**src/rtl/emg_frame_scheduler_pkg.sv**
```systemverilog
// Shared types, defaults and helpers for the EMG slot schedulers.
package emg_frame_scheduler_pkg;

    typedef enum logic [1:0] {
        ST_IDLE   = 2'd0,
        ST_STREAM = 2'd1,
        ST_WAIT   = 2'd2
    } state_t;

    localparam int DEF_CHANNELS = 128;
    localparam int DEF_DW       = 8;
    localparam int DEF_PERIOD_W = 16;

    // Bits needed to represent value (at least 1).
    function automatic int clogb2(input int value);
        int v;
        int n;
        v = value;
        n = 0;
        while (v > 0) begin
            n = n + 1;
            v = v >> 1;
        end
        if (n == 0) n = 1;
        return n;
    endfunction

endpackage

```
**src/rtl/emg_frame_scheduler_period_timer.sv**
```systemverilog
// Free-running period counter with synchronous clear and an equal-to-limit flag.
module period_timer #(
    parameter int W = 16
) (
    input  logic         clk,
    input  logic         rst,
    input  logic         clr,
    input  logic         inc,
    input  logic [W-1:0] limit,
    output logic         hit
);

    logic [W-1:0] count_q;
    logic [W-1:0] count_d;

    always_comb begin
        count_d = count_q;
        if (clr)
            count_d = '0;
        else if (inc)
            count_d = count_q + W'(1);
    end

    always_ff @(posedge clk) begin
        if (rst)
            count_q <= '0;
        else
            count_q <= count_d;
    end

    assign hit = (count_q == limit);

endmodule

```
**src/rtl/emg_frame_scheduler.sv**
```systemverilog
// Pulls one frame of CHANNELS samples per period tick and issues them in strict
// channel order to the encoding slot, flagging ticks that land inside a frame.
module emg_frame_scheduler
    import emg_frame_scheduler_pkg::*;
#(
    parameter  int CHANNELS = DEF_CHANNELS,
    parameter  int DW       = DEF_DW,
    parameter  int PERIOD_W = DEF_PERIOD_W,
    localparam int CW       = clogb2(CHANNELS - 1)
) (
    input  logic                 clk,
    input  logic                 rst,
    input  logic                 run,
    input  logic [PERIOD_W-1:0]  period,
    input  logic                 overrun_clr,
    input  logic signed [DW-1:0] s_data,
    input  logic                 s_valid,
    output logic                 s_ready,
    output logic                 en_out,
    output logic signed [DW-1:0] data_out,
    output logic [CW-1:0]        ch_idx,
    output logic                 frame_start,
    output logic                 frame_done,
    output logic                 busy,
    output logic                 overrun
);

    state_t               state_q, state_d;
    logic [PERIOD_W-1:0]  period_q, period_d;
    logic [CW-1:0]        ch_q, ch_d;
    logic                 s_ready_q, s_ready_d;
    logic                 en_q, en_d;
    logic signed [DW-1:0] data_q, data_d;
    logic [CW-1:0]        ch_idx_q, ch_idx_d;
    logic                 frame_start_q, frame_start_d;
    logic                 frame_done_q, frame_done_d;
    logic                 busy_q, busy_d;
    logic                 overrun_q, overrun_d;

    logic hs;
    logic last;
    logic tick;
    logic tmr_clr;
    logic ovr_set;

    assign hs   = s_ready_q & s_valid;
    assign last = (ch_q == CW'(CHANNELS - 1));

    period_timer #(.W(PERIOD_W)) u_timer (
        .clk   (clk),
        .rst   (rst),
        .clr   (tmr_clr),
        .inc   (state_q != ST_IDLE),
        .limit (period_q),
        .hit   (tick)
    );

    always_comb begin
        state_d  = state_q;
        period_d = period_q;
        ch_d     = ch_q;
        tmr_clr  = 1'b0;
        ovr_set  = 1'b0;
        case (state_q)
            ST_IDLE: begin
                tmr_clr = 1'b1;
                if (run) begin
                    state_d  = ST_STREAM;
                    period_d = period;
                end
            end
            ST_STREAM: begin
                if (hs)
                    ch_d = last ? '0 : ch_q + CW'(1);
                if (hs && last) begin
                    if (tick) begin
                        tmr_clr  = 1'b1;
                        period_d = period;
                    end else if (run) begin
                        state_d = ST_WAIT;
                    end else begin
                        state_d = ST_IDLE;
                        tmr_clr = 1'b1;
                    end
                end else if (tick) begin
                    // Tick inside a frame: dropped, frame keeps streaming.
                    ovr_set = 1'b1;
                    tmr_clr = 1'b1;
                end
            end
            ST_WAIT: begin
                if (tick) begin
                    state_d  = ST_STREAM;
                    tmr_clr  = 1'b1;
                    period_d = period;
                end else if (!run) begin
                    state_d = ST_IDLE;
                    tmr_clr = 1'b1;
                end
            end
            default: begin
                state_d = ST_IDLE;
                tmr_clr = 1'b1;
            end
        endcase

        s_ready_d     = (state_d == ST_STREAM);
        busy_d        = (state_d != ST_IDLE);
        en_d          = hs;
        data_d        = hs ? s_data : data_q;
        ch_idx_d      = hs ? ch_q : ch_idx_q;
        frame_start_d = hs && (ch_q == '0);
        frame_done_d  = hs && last;
        overrun_d     = ovr_set | (overrun_q & ~overrun_clr);
    end

    always_ff @(posedge clk) begin
        if (rst) begin
            state_q       <= ST_IDLE;
            period_q      <= '0;
            ch_q          <= '0;
            s_ready_q     <= 1'b0;
            en_q          <= 1'b0;
            data_q        <= '0;
            ch_idx_q      <= '0;
            frame_start_q <= 1'b0;
            frame_done_q  <= 1'b0;
            busy_q        <= 1'b0;
            overrun_q     <= 1'b0;
        end else begin
            state_q       <= state_d;
            period_q      <= period_d;
            ch_q          <= ch_d;
            s_ready_q     <= s_ready_d;
            en_q          <= en_d;
            data_q        <= data_d;
            ch_idx_q      <= ch_idx_d;
            frame_start_q <= frame_start_d;
            frame_done_q  <= frame_done_d;
            busy_q        <= busy_d;
            overrun_q     <= overrun_d;
        end
    end

    assign s_ready     = s_ready_q;
    assign en_out      = en_q;
    assign data_out    = data_q;
    assign ch_idx      = ch_idx_q;
    assign frame_start = frame_start_q;
    assign frame_done  = frame_done_q;
    assign busy        = busy_q;
    assign overrun     = overrun_q;

endmodule

```
**config.mk**
```make
export PLATFORM = ihp-sg13g2
export DESIGN_NAME = emg_frame_scheduler
export DESIGN_NICKNAME = d
export VERILOG_FILES = /design/src/rtl/emg_frame_scheduler_pkg.sv /design/src/rtl/emg_frame_scheduler_period_timer.sv /design/src/rtl/emg_frame_scheduler.sv
export SDC_FILE = /design/constraint.sdc
export NUM_CORES = 1
export LEC_CHECK = 0
export ABC_AREA = 1
export BUFFER_PORTS_ARGS = -buffer_cell sg13g2_buf_2
export CAP_MARGIN = 15
export CORE_AREA = 20 20 120 113
export CTS_BUF_LIST = sg13g2_buf_8
export CTS_CLUSTER_DIAMETER = 30
export DETAILED_ROUTE_END_ITERATION = 10
export DIE_AREA = 0 0 140 133
export GPL_ROUTABILITY_DRIVEN = 0
export PLACE_DENSITY = 0.87
export SYNTH_ARGS = -nofsm -noshare
export SYNTH_HDL_FRONTEND = slang
export SYNTH_SLANG_ARGS = --single-unit
```
**constraint.sdc**
```tcl
create_clock -name clk -period 2.5 [get_ports clk]
set_input_delay 0.125 -clock clk [delete_from_list [all_inputs] [get_ports clk]]
set_output_delay 0.125 -clock clk [all_outputs]
set_load 0.02 [all_outputs]
```
### Word-level counts from Yosys, hierarchy flattened

Cells that the tools add are included.

* register bits: 62
* logic and storage cells: 54
* output and inout port bits: 21

* $add $sub $neg: 2
* reductions and logical operators: 10
* equal/unequal tests: 7
* bitwise gates (word level): 4
* multiplexer cells: 19

Operators with widths (number)
* $mux 16: 3
* $pmux 16 s3: 1
* $add 16x1->16 const B: 1
* $eq 16x16->1: 1
* $mux 2: 6
* $add 7x1->7 const B: 1
* $eq 7x7->1 const B: 1
* $logic_not 7->1: 1
* $mux 7: 1
* $mux 1: 6
* $pmux 2 s3: 1
* $eq 2x1->1 const B: 2
* $ne 2x2->1 const B: 2
* $reduce_bool 2->1: 2
* $reduce_and 3->1: 1
* $reduce_bool 3->1: 1
* $and 1x1->1: 2
* $eq 2x2->1 const B: 1
* $logic_and 1x1->1: 2
* $logic_not 2->1: 1
* $pmux 1 s2: 1
* $reduce_and 2->1: 1
* $reduce_or 2->1: 1
* $not 1->1: 1
* $or 1x1->1: 1

### Logic depth before layout (Yosys ltp)

Gate-level depths: netlist of the first run.

* word-level depth: 5
* gate-level depth with buffers: 15
* depth with buffers taken out: 15

### Cells and area by module

Synthesis of the first run repeated with hierarchy kept, for this count alone.

* cell total of the unflattened synthesis: 359
* area total of the unflattened synthesis: 5550.1 µm²

By module, submodules not included
* emg_frame_scheduler: area each 3902.8 µm², times used 1, sequential area each 2204.5 µm², cells each 248
* period_timer: area each 1647.3 µm², times used 1, sequential area each 783.8 µm², cells each 111

### Least setup slack after synthesis of the first run

Ideal clock, no wire load.

* kind: flip-flop to flip-flop
* from: register s_ready_q (netlist: s_ready)
* to: register u_timer.count_q[15]
* buffers on the path: 0
* data required time: 2.380 ns
* data arrival time: 1.313 ns
* path slack: 1.067 ns
* stages on the path, launching flop included: 10
* period minus slack after synthesis: 1.433 ns
* path through: dfrbpq_1 -> nor2_2 -> nor2_2 -> nand4_1 -> nor3_2 -> nand4_1 -> nor3_2 -> nand3_1 -> nand2b_1 -> nor2b_1

* word-level cells in the longest chain between the ends: 5

Ends and longest elaborated chain
* from (decl): RTL line emg_frame_scheduler.sv:31 `logic s_ready_q, s_ready_d;`
* from (signal assigned): RTL line emg_frame_scheduler.sv:134 `s_ready_q <= s_ready_d;`
* $and 1x1->1: RTL line emg_frame_scheduler.sv:46 `assign hs = s_ready_q & s_valid;`
* $logic_and 1x1->1: RTL line emg_frame_scheduler.sv:75 `if (hs && last) begin`
* $mux 1: RTL line emg_frame_scheduler.sv:75
* $pmux 1 s2: RTL line emg_frame_scheduler.sv:64 `case (state_q)`
* $reduce_or 2->1 (no source line)
* to (signal assigned): RTL line emg_frame_scheduler_period_timer.sv:28 `count_q <= count_d;`
* to (decl): RTL line emg_frame_scheduler_period_timer.sv:13 `logic [W-1:0] count_q;`

Every way passes these cells.
A chain may end at the register's enable or synchronous reset.

### Final worst setup path of the first run

* from: register s_ready_q (netlist: s_ready)
* to: register u_timer.count_q[9]

Same word-level chain as after synthesis.

==> flow_results.org, run 1 <==
** Yosys
- The cell area that synthesis handed to floorplanning was 5400 um2.
- Counting every instance in the synthesized netlist gives between 300 and 400.
- After synthesis, the mean cell area works out to 16.2 um2.
- For this run, the number of Yosys warnings is 1.
- Main flop type after synthesis :: sg13g2_dfrbpq_1
- After synthesis the netlist holds a flip-flop and latch count of 61.
- Sequential share of the synthesized area :: between 50% and 60%
- After synthesis, the netlist uses 28 different library cells.

** Routing
- DRC Markers :: 0
- In this run the remaining antenna-violating nets after routing total 0.
- Iter 0 DRT Violations :: 155
- Per-cell routed wire length :: approximately 22 um
- Via count normalized by instance count :: ~5.3
- Wires add up to approximately 10 mm.
- Across all layers, the routed design uses 2487 vias.
- Drt first pass iters :: 4

** Timing
- Static timing analysis puts the maximum clock frequency at 551 MHz.
- On the final layout, the worst hold slack is 0.0918 ns.
- Number of max-fanout violations in the final report :: 1
- Setup violations remaining at the end of the flow were counted as 0.
- Tmin final :: 1.82 ns
- On the final layout, the worst clock skew is 0.00648 ns.
- Adding up every negative setup slack in the final design gives 0 ns.
- Dividing the final minimum period by the clock period gives between 70% and 80%.
- Max-Slew Margin vs Limit :: 89.2%
- For the pin with the worst max-slew slack, the measured transition is about 0.27 ns.
- The max-slew violation count came to 0.
- Count of endpoints failing hold in the final timing report :: 0
- Setup repair after global routing left no endpoint under its margin.

** Power and ir drop
- Int Power :: 0.00195 W
- Per report_power, the clock group accounts for about a third of the total.
- Part of the power in combinational logic :: roughly 7.4%
- Switching fraction of total power :: between 10% and 20%
- Maximum vdd ir drop :: approximately 0.0034 V
- Leakage component of the power :: around 160 nW
- Total Power :: 0.00235 W
- Switching component of the power :: around 0.00040 W
- In this run, flip-flops and latches consume about three fifths of the power.
- In this run the power density over the cells is between 300 and 400 nW/um2.

** Flow run
- Number of max-capacitance violations reported :: 0

** Critical path
- Endpoint class of the critical path :: flop
- Worst reg-to-reg setup slack :: roughly 0.68 ns
- In this run the worst path has a maximum fanout of 8.
- Delay of the slowest cell on the worst path :: about 0.25 ns
- Arrival time of data at the critical path endpoint :: about 1.9 ns
- The startpoint identified for the worst register-to-register timing path is s_ready.
- Required time reported for the critical path endpoint :: roughly 2.6 ns
- Counting cells, the worst reg-to-reg path comes to 13.
- In this run the critical register-to-register path is captured at u_timer.count_q[9].
- Worst setup path endpoint :: u_timer.count_q[9]
- For this design, the slowest cell found on the critical path is sg13g2_dfrbpq_1.
- Most numerous cell on the critical path :: sg13g2_nand2_2
- STA classifies the critical path startpoint as a flop.
- Together, buffers and inverters on the worst path number 1.
- CP Depth :: 13
- Delay-heaviest family, CP :: simple AND/OR/NAND/NOR gates
- The critical path starts at s_ready.
- Critical setup path kind :: flop to flop
- Cells along the critical path :: nand2_1, nor2_2, nand3_1, nor2_2, nand2_2, nor2_2, nand2_2, o21ai_1, nand2_2, nand2_2, nand2_2, buf_1, nor3_1

** Floorplanning
- The core region is 8680 um2.
- Number of standard-cell rows in the floorplan :: 23
- Die Span Y :: 133 um
- The die is 140 um wide.
- Top-level I/O count :: 50
- Area of the die :: between 15000 and 20000 um2
- The initial utilization of the core area, before any placement, comes to between 60% and 70%.
- Tapcells inserted :: 0

** CTS
- Insertion delay of the later-clocked pin in the worst-skew pair :: 0.22 ns
- Clock input transition at the sequential cells of the worst setup and hold paths :: 0.03 ns
- CTS Buf Count :: 17
- TritonCTS clock tree :: built
- Post-CTS setup repair buffer count :: 0
- Number of resized instances in the post-cts repair step :: 0
- For this design, the CTS-stage hold fixing added 0 buffers.
- The tree is rooted in a sg13g2_buf_8.
- Htree depth :: 4
- Clock tree sinks :: just over 60
- Maximum clock path buffer count :: 2

** GRT
- The first global-routing pass estimated 16.1 mm of wire.
- Summed over all layers, the global routing overflow is 0.
- Entering global routing, the biggest net connects 17 pins.
- Global Route Usage Sum :: 7.80%
- Number of antenna violations at the first check in global routing :: 0
- Via count of the first global-routing pass :: roughly 2600

** Outcome
- Violated checks :: fanout limit
- Status :: finished, violations left

** Cells and area
- The library cells used most frequently in the layout, excluding fill and tap cells, are 61 x sg13g2_dfrbpq_1, 61 x sg13g2_tiehi, 59 x sg13g2_nor2_1.
- The post-route netlist has about a fifth of its cells at a drive strength greater than 1.
- Synthesis-to-finish area growth :: 23.9%
- Number of inserted diodes :: 0
- After the last flow step, the layout net total stands at between 400 and 500.
- FILL cells :: between 300 and 400

** Placed design
- Number of input and output port buffers inserted :: slightly below 50
- Detailed placement finished with a half-perimeter wire length of 7.86 mm.

** Hold path
- The tightest min-delay check is of the input port to flop type.
==> sequential cells by signal, indices dropped and copies added, names as in the netlist <==
register / cells
period_q: 16
u_timer.count_q: 16
data_out: 8
ch_idx: 7
ch_q: 7
busy: 1
en_out: 1
frame_done: 1
frame_start: 1
overrun: 1
s_ready: 1
state_q: 1
==> layer usage <==
| metal | global-route usage, % | wire [um] |
|---|---|---|
| Metal2 | 19.8 | 5370 |
| Metal3 | 12.3 | 4380 |
| Metal4 | 0 | 294 |
| Metal5 | 0 | 0 |
==> worst register-to-register path: cells and delay by family (launching register included) <==
family / cells / stage delay [ns]
flip-flops: 1 / 0.25
AO/OA/AOI/OAI: 1 / 0.06
buffers and inverters: 1 / 0.21
AND/OR/NAND/NOR: 11 / 1.15
==> how the worst min path moves through the flow <==
stage                            from           to  slack (ns)  depth (start not counted)
final                             rst      overrun        0.09                          2
after CTS                         rst      overrun        0.09                          2
after detailed placement  data_out[4]  data_out[4]        0.28                          2
after global placement    data_out[3]  data_out[3]        0.28                          2
after floorplan                   rst   state_q[1]        0.19                          1
after global routing              rst      overrun        0.08                          2
==> per-stage QoR <==
step           cell area [um2]  utilization, %  setup WS (ns)  cells
2_1_floorplan             5840               -           1.07    394
3_5_place_dp              6280            72.3          0.751    446
6_report                  6700            77.2          0.684    466
3_3_place_gp              6280            72.3          0.817    446
4_1_cts                   6700            77.2          0.695    466
5_1_grt                   6700            77.2          0.511    466
==> area by class of cell <==
| cell class | count | area [um2] | share of cell area (%) |
|---|---|---|---|
| clock buffers | 17 | 401 | 5.99 |
| clock inverters | 3 | 16.3 | 0.244 |
| inverters | 39 | 212 | 3.17 |
| multi-input cells | 220 | 2080 | 31.0 |
| flip-flops and latches | 61 | 2990 | 44.6 |
| tie cells | 61 | 443 | 6.61 |
| repair buffers | 65 | 561 | 8.37 |
==> cell families after synthesis <==
family	Yosys count	synth area share (%)
xor+xnor	13	3.49
simple gates	167	28.0
buf+inv	52	6.15
other cells	1	0.134
flops	61	55.3
compound gates	40	6.88
==> power by group through the flow <==
stage,Clock (W),Combinational [W],Sequential [W]
floorplan,0,0.000107,0.00142
global placement,0,0.000164,0.00142
detailed placement,0,0.000171,0.00142
CTS,0.000778,0.000174,0.00141
global route,0.000805,0.000196,0.00141
finish,0.000768,0.000175,0.00141
==> Yosys cell counts, types with 2 or more instances <==
library cell | instances | area share (%)
sg13g2_a21oi_1 | 19 | 3.2
sg13g2_a22oi_1 | 2 | 0.40
sg13g2_buf_1 | 10 | 1.3
sg13g2_dfrbpq_1 | 61 | 55
sg13g2_inv_1 | 39 | 3.9
sg13g2_nand2_1 | 30 | 4.0
sg13g2_nand2_2 | 9 | 1.8
sg13g2_nand2b_1 | 5 | 0.84
sg13g2_nand3_1 | 2 | 0.34
sg13g2_nand3b_1 | 16 | 3.8
sg13g2_nand4_1 | 7 | 1.4
sg13g2_nor2_1 | 59 | 7.9
sg13g2_nor2_2 | 7 | 1.4
sg13g2_nor2b_1 | 4 | 0.67
sg13g2_nor3_1 | 14 | 2.4
sg13g2_nor3_2 | 7 | 2.1
sg13g2_nor4_1 | 4 | 0.81
sg13g2_o21ai_1 | 18 | 3.0
sg13g2_xnor2_1 | 2 | 0.54
sg13g2_xor2_1 | 11 | 3.0
No activity file was read; power rests on OpenSTA's default activity.
==> run 2: changes to the inputs <==
--- a/config.mk
+++ b/config.mk
@@ -5,16 +5,16 @@
 export SDC_FILE = /design/constraint.sdc
 export NUM_CORES = 1
 export LEC_CHECK = 0
-export ABC_AREA = 1
+export ABC_AREA = 0
 export BUFFER_PORTS_ARGS = -buffer_cell sg13g2_buf_2
 export CAP_MARGIN = 15
-export CORE_AREA = 20 20 120 113
+export CORE_AREA = 20 20 131 123
 export CTS_BUF_LIST = sg13g2_buf_8
 export CTS_CLUSTER_DIAMETER = 30
 export DETAILED_ROUTE_END_ITERATION = 10
-export DIE_AREA = 0 0 140 133
+export DIE_AREA = 0 0 151 143
 export GPL_ROUTABILITY_DRIVEN = 0
-export PLACE_DENSITY = 0.87
+export PLACE_DENSITY = 0.78
 export SYNTH_ARGS = -nofsm -noshare
 export SYNTH_HDL_FRONTEND = slang
 export SYNTH_SLANG_ARGS = --single-unit
==> constraint.sdc (replaced) <==
create_clock -name clk -period 1.61 [get_ports clk]
set_input_delay 0.0805 -clock clk [delete_from_list [all_inputs] [get_ports clk]]
set_output_delay 0.0805 -clock clk [all_outputs]
set_load 0.02 [all_outputs]
==> flow_results.org, run 2 <==
** Placed design
- DP Wirelength :: 8.25 mm (was 7.86 mm)
- The quantity of I/O buffers inserted on ports came to 49 (unchanged).
- The placement-stage cell area was 6480 um2 (was 6280 um2).

** CTS
- Number of resized instances in the post-cts repair step :: 0 (unchanged)
- Count of hold-fix buffers inserted at cts :: 0 (unchanged)
- Clock tree sinks :: 61 (unchanged)
- Clock input transition at the sequential cells of the worst setup and hold paths :: 0.03 ns (about the same)
- Insertion delay of the later-clocked pin in the worst-skew pair :: 0.22 ns (about the same)
- The number of levels in the clock H-tree was 4 (unchanged).
- The maximum clock insertion buffer count was 2 (unchanged).
- Post-CTS setup repair buffer count :: 0 (unchanged)
- The number of clock buffers inserted by TritonCTS came to 17 (unchanged).
- TritonCTS clock tree :: built (unchanged)
- The library cell used as clock root buffer is sg13g2_buf_8 (unchanged).

** Yosys
- The total of warnings raised by yosys came to 1 (unchanged).
- The number of distinct standard cells referenced by the synthesized netlist came to 30 (was 28).
- Syn avg cell area :: 17.2 um2 (was 16.2 um2)
- Main flop type after synthesis :: sg13g2_dfrbpq_1 (unchanged)
- The number of synthesized register bits is 61 (unchanged).
- Sequential share of the synthesized area :: 53.1% (was 55.3%)
- The largest area contributor in the synthesized netlist was sg13g2_dfrbpq_1 (unchanged).
- Top cell type's share of synthesized area :: 53.1% (was 55.3%)
- The cell with the most instances after synthesis was sg13g2_dfrbpq_1 (unchanged).
- The synthesized netlist cell count is 327 (was 334).
- Top post-synthesis cells by count: 61 x sg13g2_dfrbpq_1, 53 x sg13g2_nand3_1, 38 x sg13g2_nand2_1, 30 x sg13g2_nor2_1, 28 x sg13g2_xor2_1 (was 61 x sg13g2_dfrbpq_1, 59 x sg13g2_nor2_1, 39 x sg13g2_inv_1, 30 x sg13g2_nand2_1, 19 x sg13g2_a21oi_1).
- The cell area after synthesis is 5630 um2 (was 5400 um2).
- Top area cells in the synthesized netlist :: sg13g2_dfrbpq_1 53%, sg13g2_nand3_1 8.5%, sg13g2_xor2_1 7.2% (was sg13g2_dfrbpq_1 55%, sg13g2_nor2_1 7.9%, sg13g2_nand2_1 4.0%)

** Power and ir drop
- The largest vdd supply drop came to 0.00456 V (was 0.00339 V).
- The power density over cell area came to 520 nW/um2 (was 351 nW/um2).
- The leakage dissipation is 277 nW (was 162 nW).

** Cells and area
- Nets :: 491 (was 494)
- Commonest cells after routing, fill and taps aside: 61 x sg13g2_dfrbpq_1, 61 x sg13g2_tiehi, 53 x sg13g2_nand3_1 (was 61 x sg13g2_dfrbpq_1, 61 x sg13g2_tiehi, 59 x sg13g2_nor2_1).
- Fraction of final layout cells with drive strength greater than 1 :: 15.8% (was 19.3%)
- The number of antenna repair diodes is 0 (unchanged).
- Synthesis-to-finish area growth :: 22.5% (was 23.9%)
- The total non-filler cell area in the finished layout was 6900 um2 (was 6700 um2).

** Floorplanning
- Area of the die :: 21600 um2 (was 18600 um2)
- The placeable core area came to 10900 um2 (was 8680 um2).
- Number of standard-cell rows in the floorplan :: 26 (was 23)
- The initial standard-cell utilization of the core came to 51.9% (was 62.2%).
- Die Span Y :: 143 um (was 133 um)
- The horizontal extent of the die was 151 um (was 140 um).
- The count of inserted tapcells was 0 (unchanged).
- The top-level port count came to 50 (unchanged).

** Timing
- The final clock period utilization by the worst path came to 92.0% (was 72.6%).
- The total of endpoints with negative setup slack in the final report was 0 (unchanged).
- Setup repair after global routing missed its margin: false (unchanged).
- Final total negative setup slack :: 0 ns (unchanged)
- Measured slew at the worst slew-check pin :: 0.373 ns (was 0.271 ns)
- Peak clock frequency supported by timing :: 675 MHz (was 551 MHz)
- The post-route minimum period is 1.48 ns (was 1.82 ns).
- Fin. max-slew vios :: 0 (unchanged)
- Final setup skew :: 0.00445 ns (was 0.00648 ns)
- The number of max-fanout violations in the final report is 1 (unchanged).
- Max-Slew Margin vs Limit :: 85.1% (was 89.2%)
- Count of endpoints failing hold in the final timing report :: 0 (unchanged)

** GRT
- Global Route Usage Sum :: 7.01% (was 7.80%)
- Via count of the first global-routing pass :: 2725 (was 2593)
- Maximum number of pins on one net before global-route repair :: 17 (unchanged)
- First-pass GRT wire length :: 16.7 mm (was 16.1 mm)
- Number of antenna violations at the first check in global routing :: 0 (unchanged)
- Gr ovfl total :: 0 (unchanged)

** Critical path
- The kind of end point of the critical path is a flop (unchanged).
- Maximum net fanout on the critical path :: 8 (unchanged)
- Sort of element at the start of the critical path :: flop (unchanged)
- Required time reported for the critical path endpoint :: 1.71 ns (was 2.57 ns)
- The start-to-end type of the worst setup path is flop to flop (unchanged).
- Arrival time of data at the critical path endpoint :: 1.58 ns (was 1.89 ns)

** Outcome
- Violated checks :: fanout limit (unchanged)
- Status :: finished, violations left (unchanged)

** Routing
- The routed length per instance came to 22.5 um (was 21.6 um).
- Via count normalized by instance count :: 5.49 (was 5.34)
- Via count of the routed design :: 2544 (was 2487)
- Routed Antenna Nets :: 0 (unchanged)
- The number of optimization iterations in the first detailed-route pass came to 4 (unchanged).
- The detailed-route wire length was 10.4 mm (was 10.0 mm).
- The number of DRC markers in iteration 0 is 92 (was 155).
- The DRC violations left came to 0 (unchanged).

** Flow run
- Number of max-capacitance violations reported :: 0 (unchanged)

** Hold path
- Min-Delay Path Class :: input port to flop (unchanged)
[run 2: cell count changes in the layout (fill, tap and decap cells not counted), sizes merged, moves of 15 or more]
cell / delta
nand3: +51
nand3b: -15
a22oi: +15
inv: -30
xor2: +17
nor2: -34
nor3: -18
o21ai: -15
[run 2: path summary, 6_finish.rpt]
path	to	cells after the start	from	slack (ns)
max reg2reg	period_q[4]	6	u_timer.count_q[11]	0.13
min reg2reg	data_out[7]	2	data_out[7]	0.29
min	data_out[0]	3	s_data[0]	0.03
max	period_q[4]	6	u_timer.count_q[11]	0.13
[run 2: logic make-up (layout without fill, tap and decap cells)]
kind of cell | after synthesis | count (layout) | share of synthesized area [%]
AOI/OAI and AO/OA | 39 | 39 | 6.92
buffers and inverters | 27 | 103 | 4.64
DFF | 61 | 61 | 53.1
other | 1 | 61 | 0.129
xor gates and xnor gates | 39 | 39 | 10.1
and+or+nand+nor | 160 | 160 | 25.2
[run 2: final cells by class]
| class | instances | area [um2] |
|---|---|---|
| Fill cell | 577 | 3950 |
| Sequential cell | 61 | 2990 |
| Multi-Input combinational cell | 238 | 2380 |
| Timing Repair Buffer | 74 | 626 |
| Tie cell | 61 | 443 |
| Clock buffer | 17 | 401 |
| Inverter | 9 | 49.0 |
| Clock inverter | 3 | 16.3 |
[run 2: per-stage QoR]
step	total power, W	setup WS, ns	hold slack [ns]	util, %	cells
2_1_floorplan	0.00233	0.430	0.179	-	387
3_3_place_gp	0.00240	0.233	0.250	59.7	443
3_5_place_dp	0.00242	0.186	0.255	59.7	443
4_1_cts	0.00361	0.175	0.0153	63.6	463
5_1_grt	0.00369	0.0224	0.0226	63.6	463
6_report	0.00359	0.128	0.0306	63.6	463
[run 2: routing by layer]
layer | track usage (%) | routed length [um] | up-vias | part of all wire [%]
Metal3 | 11.4 | 4620 | 40 | 44
Metal1 | - | - | 1393 | -
Metal5 | 0 | 0 | - | 0
Metal4 | 0.173 | 174 | 0 | 1.7
Metal2 | 17.1 | 5640 | 1111 | 54
[run 2: worst max-delay path, cell delays in order, from the launching register on]
cell             delay (ns)
sg13g2_dfrbpq_1        0.22
sg13g2_xor2_1          0.13
sg13g2_nor4_1          0.31
sg13g2_and4_1          0.28
sg13g2_buf_1           0.21
sg13g2_nand3_1         0.13
sg13g2_nand3_1         0.07
[run 2: power by group]
group | internal [W] | switching, W
registers | 0.00214 | 0.0000376
clock network | 0.000771 | 0.000417
logic | 0.0000878 | 0.000137
==> run 3: changes to the inputs <==
--- a/config.mk
+++ b/config.mk
@@ -6,13 +6,13 @@
 export NUM_CORES = 1
 export LEC_CHECK = 0
 export ABC_AREA = 0
-export BUFFER_PORTS_ARGS = -buffer_cell sg13g2_buf_2
 export CAP_MARGIN = 15
-export CORE_AREA = 20 20 131 123
+export CORE_AREA = 18 18 124 117
 export CTS_BUF_LIST = sg13g2_buf_8
 export CTS_CLUSTER_DIAMETER = 30
 export DETAILED_ROUTE_END_ITERATION = 10
-export DIE_AREA = 0 0 151 143
+export DIE_AREA = 0 0 142 135
+export DONT_BUFFER_PORTS = 1
 export GPL_ROUTABILITY_DRIVEN = 0
 export PLACE_DENSITY = 0.78
 export SYNTH_ARGS = -nofsm -noshare
==> flow_results.org, run 3 (synthesized netlist as in run 2, its figures left out) <==
** Placed design
- The placement-stage worst setup slack was 0.199 ns (was 0.186 ns).
- Total placed instance area :: 6010 um2 (was 6480 um2)
- The post-detailed-placement half-perimeter wirelength was 7.35 mm (was 8.25 mm).
- The quantity of I/O buffers inserted on ports is 0 (was 49).

** GRT
- The global-route wire length before repair came to 16.4 mm (was 16.7 mm).
- Global Route Usage Sum :: 7.70% (was 7.01%)
- Gr ovfl total :: 0 (unchanged)
- The pin count of the biggest net entering global routing was 25 (was 17).
- Via count of the first global-routing pass :: 2621 (was 2725)
- Number of antenna violations at the first check in global routing :: 0 (unchanged)

** Critical path
- The master of the slowest instance on the critical path is sg13g2_dlygate4sd3_1 (was sg13g2_nor4_1).
- The kind of end point of the critical path was a flop (unchanged).
- The logic depth of the worst setup path including buffers came to 6 (unchanged).
- Delay of the slowest cell on the worst path :: 0.37 ns (was 0.31 ns)
- Most numerous cell on the critical path :: sg13g2_buf_1 (was sg13g2_nand3_1)
- Cells along the critical path: buf_1, and2_1, buf_1, nand2_1, a21oi_1, dlygate4sd3_1 (was xor2_1, nor4_1, and4_1, buf_1, nand3_1, nand3_1).
- The cell family contributing the most delay on the critical path is buffers and inverters (was simple AND/OR/NAND/NOR gates).
- The start-to-end type of the worst setup path is flop to flop (unchanged).
- The nature of the critical path startpoint was a flop (unchanged).
- The data arrival time of the worst path came to 1.50 ns (was 1.58 ns).
- The data required time of the critical path is 1.72 ns (was 1.71 ns).
- The largest fanout on the critical path came to 7 (was 8).
- Register-to-Register Path Depth :: 6 (unchanged)
- Buffers and inverters on the worst path :: 3 (was 1)

** Timing
- Peak clock frequency supported by timing :: 718 MHz (was 675 MHz)
- The setup skew after layout was 0.00828 ns (was 0.00445 ns).
- Tmin final :: 1.39 ns (was 1.48 ns)
- The setup TNS came to 0 ns (unchanged).
- The max-slew violation count is 0 (unchanged).
- The actual transition at the worst max-transition pin is 0.461 ns (was 0.373 ns).
- Count of endpoints failing hold in the final timing report :: 0 (unchanged)
- The total of endpoints with negative setup slack in the final report came to 0 (unchanged).
- Max-Slew Margin vs Limit :: 81.6% (was 85.1%)
- Number of max-fanout violations in the final report :: 1 (unchanged)
- Setup repair after global routing missed its margin :: false (unchanged)
- Period utilization :: 86.5% (was 92.0%)
- The smallest setup slack after layout came to 0.217 ns (was 0.128 ns).

** Floorplanning
- Area of the core region :: 9980 um2 (was 10900 um2)
- The floorplan row count came to 25 (was 26).
- The horizontal extent of the die came to 142 um (was 151 um).
- The top-level port count was 50 (unchanged).
- Tapcells inserted :: 0 (unchanged)
- The overall die area came to 19200 um2 (was 21600 um2).
- Die Span Y :: 135 um (was 143 um)
- The initial standard-cell utilization of the core is 56.4% (was 51.9%).

** Routing
- Per-cell routed wire length :: 23.1 um (was 22.5 um)
- The detailed-route wire length was 10.2 mm (was 10.4 mm).
- Via count of the routed design :: 2492 (was 2544)
- The number of optimization iterations in the first detailed-route pass came to 4 (unchanged).
- Routed Antenna Nets :: 0 (unchanged)
- The DRC violations left came to 0 (unchanged).
- The detailed-route vias per instance is 5.66 (was 5.49).
- The number of DRC markers in iteration 0 came to 135 (was 92).

** Cells and area
- The total non-filler cell area in the finished layout is 6910 um2 (was 6900 um2).
- The total of fill cells in the finished design came to 464 (was 577).
- The number of antenna repair diodes was 0 (unchanged).
- Commonest cells after routing, fill and taps aside: 61 x sg13g2_dfrbpq_1, 61 x sg13g2_tiehi, 53 x sg13g2_nand3_1 (unchanged).
- Nets :: 468 (was 491)
- The post-synthesis to final-layout area growth was 22.7% (was 22.5%).
- The share of layout cells above drive strength 1 was 6.36% (was 15.8%).

** Outcome
- Status: finished, violations left (unchanged).
- Violated checks :: fanout limit (unchanged)

** Hold path
- Min-Delay Path Depth :: 2 (was 3)
- The worst hold-check path type is input port to flop (unchanged).

** CTS
- CTS Buf Count :: 17 (unchanged)
- The clock transition at the registers of the reported paths was 0.03 ns (about the same).
- The number of levels in the clock H-tree is 4 (unchanged).
- Clock tree sinks :: 61 (unchanged)
- The library cell used as clock root buffer is sg13g2_buf_8 (unchanged).
- Maximum clock path buffer count :: 2 (unchanged)
- TritonCTS clock tree :: built (unchanged)
- The clock insertion delay at the later pin of the skew report came to 0.23 ns (was 0.22 ns).

** Power and ir drop
- Maximum vdd ir drop :: 0.00547 V (was 0.00456 V)
- The leakage dissipation is 231 nW (was 277 nW).
- The overall power consumption is 0.00361 W (was 0.00359 W).
- Power density over cell area :: 522 nW/um2 (was 520 nW/um2)

** Flow run
- The max-capacitance violation count was 0 (unchanged).
==> run 3: layer usage <==
metal   track usage [%]  wire length, um
Metal2             19.0             5530
Metal5                0                0
Metal4                0              150
Metal3             12.5             4500
==> run 3: per-stage QoR <==
stage	util, %	instances	hold WS (ns)
floorplan	-	387	0.179
global placement	60.2	390	0.148
detailed placement	60.2	390	0.149
CTS	68.7	436	0.00407
global route	69.3	440	0.0107
finish	69.3	440	0.0145
==> run 3: power breakdown <==
group | total [W] | switching, W | internal [W]
Sequential | 0.00218 | 0.0000469 | 0.00214
Clock | 0.00120 | 0.000429 | 0.000771
Combinational | 0.000224 | 0.000121 | 0.000102
==> run 3: layout make-up <==
class / instances / area [um2] / share of cell area, %
clock buffer: 17 / 401 / 5.80
sequential: 61 / 2990 / 43.2
multi-input combinational: 238 / 2400 / 34.7
timing repair buffer: 51 / 619 / 8.95
clock inverter: 3 / 16.3 / 0.236
tie: 61 / 443 / 6.40
inverter: 9 / 49.0 / 0.709
==> run 3: path summary, 6_finish.rpt <==
check                              from             endpoint  slack, ns
worst max register to register  s_ready          data_out[3]       0.22
worst max-delay path            s_ready          data_out[3]       0.22
worst min register to register  ch_q[2]          frame_start       0.33
worst min-delay path                rst  u_timer.count_q[15]       0.01
==> run 3: repair_timing <==
action / CTS / global route
hold endpoints to repair: 41 / 1
resized for setup: 0 / 2
hold buffers: 26 / 1
setup endpoints to repair: 0 / 5
setup buffers: 0 / 0
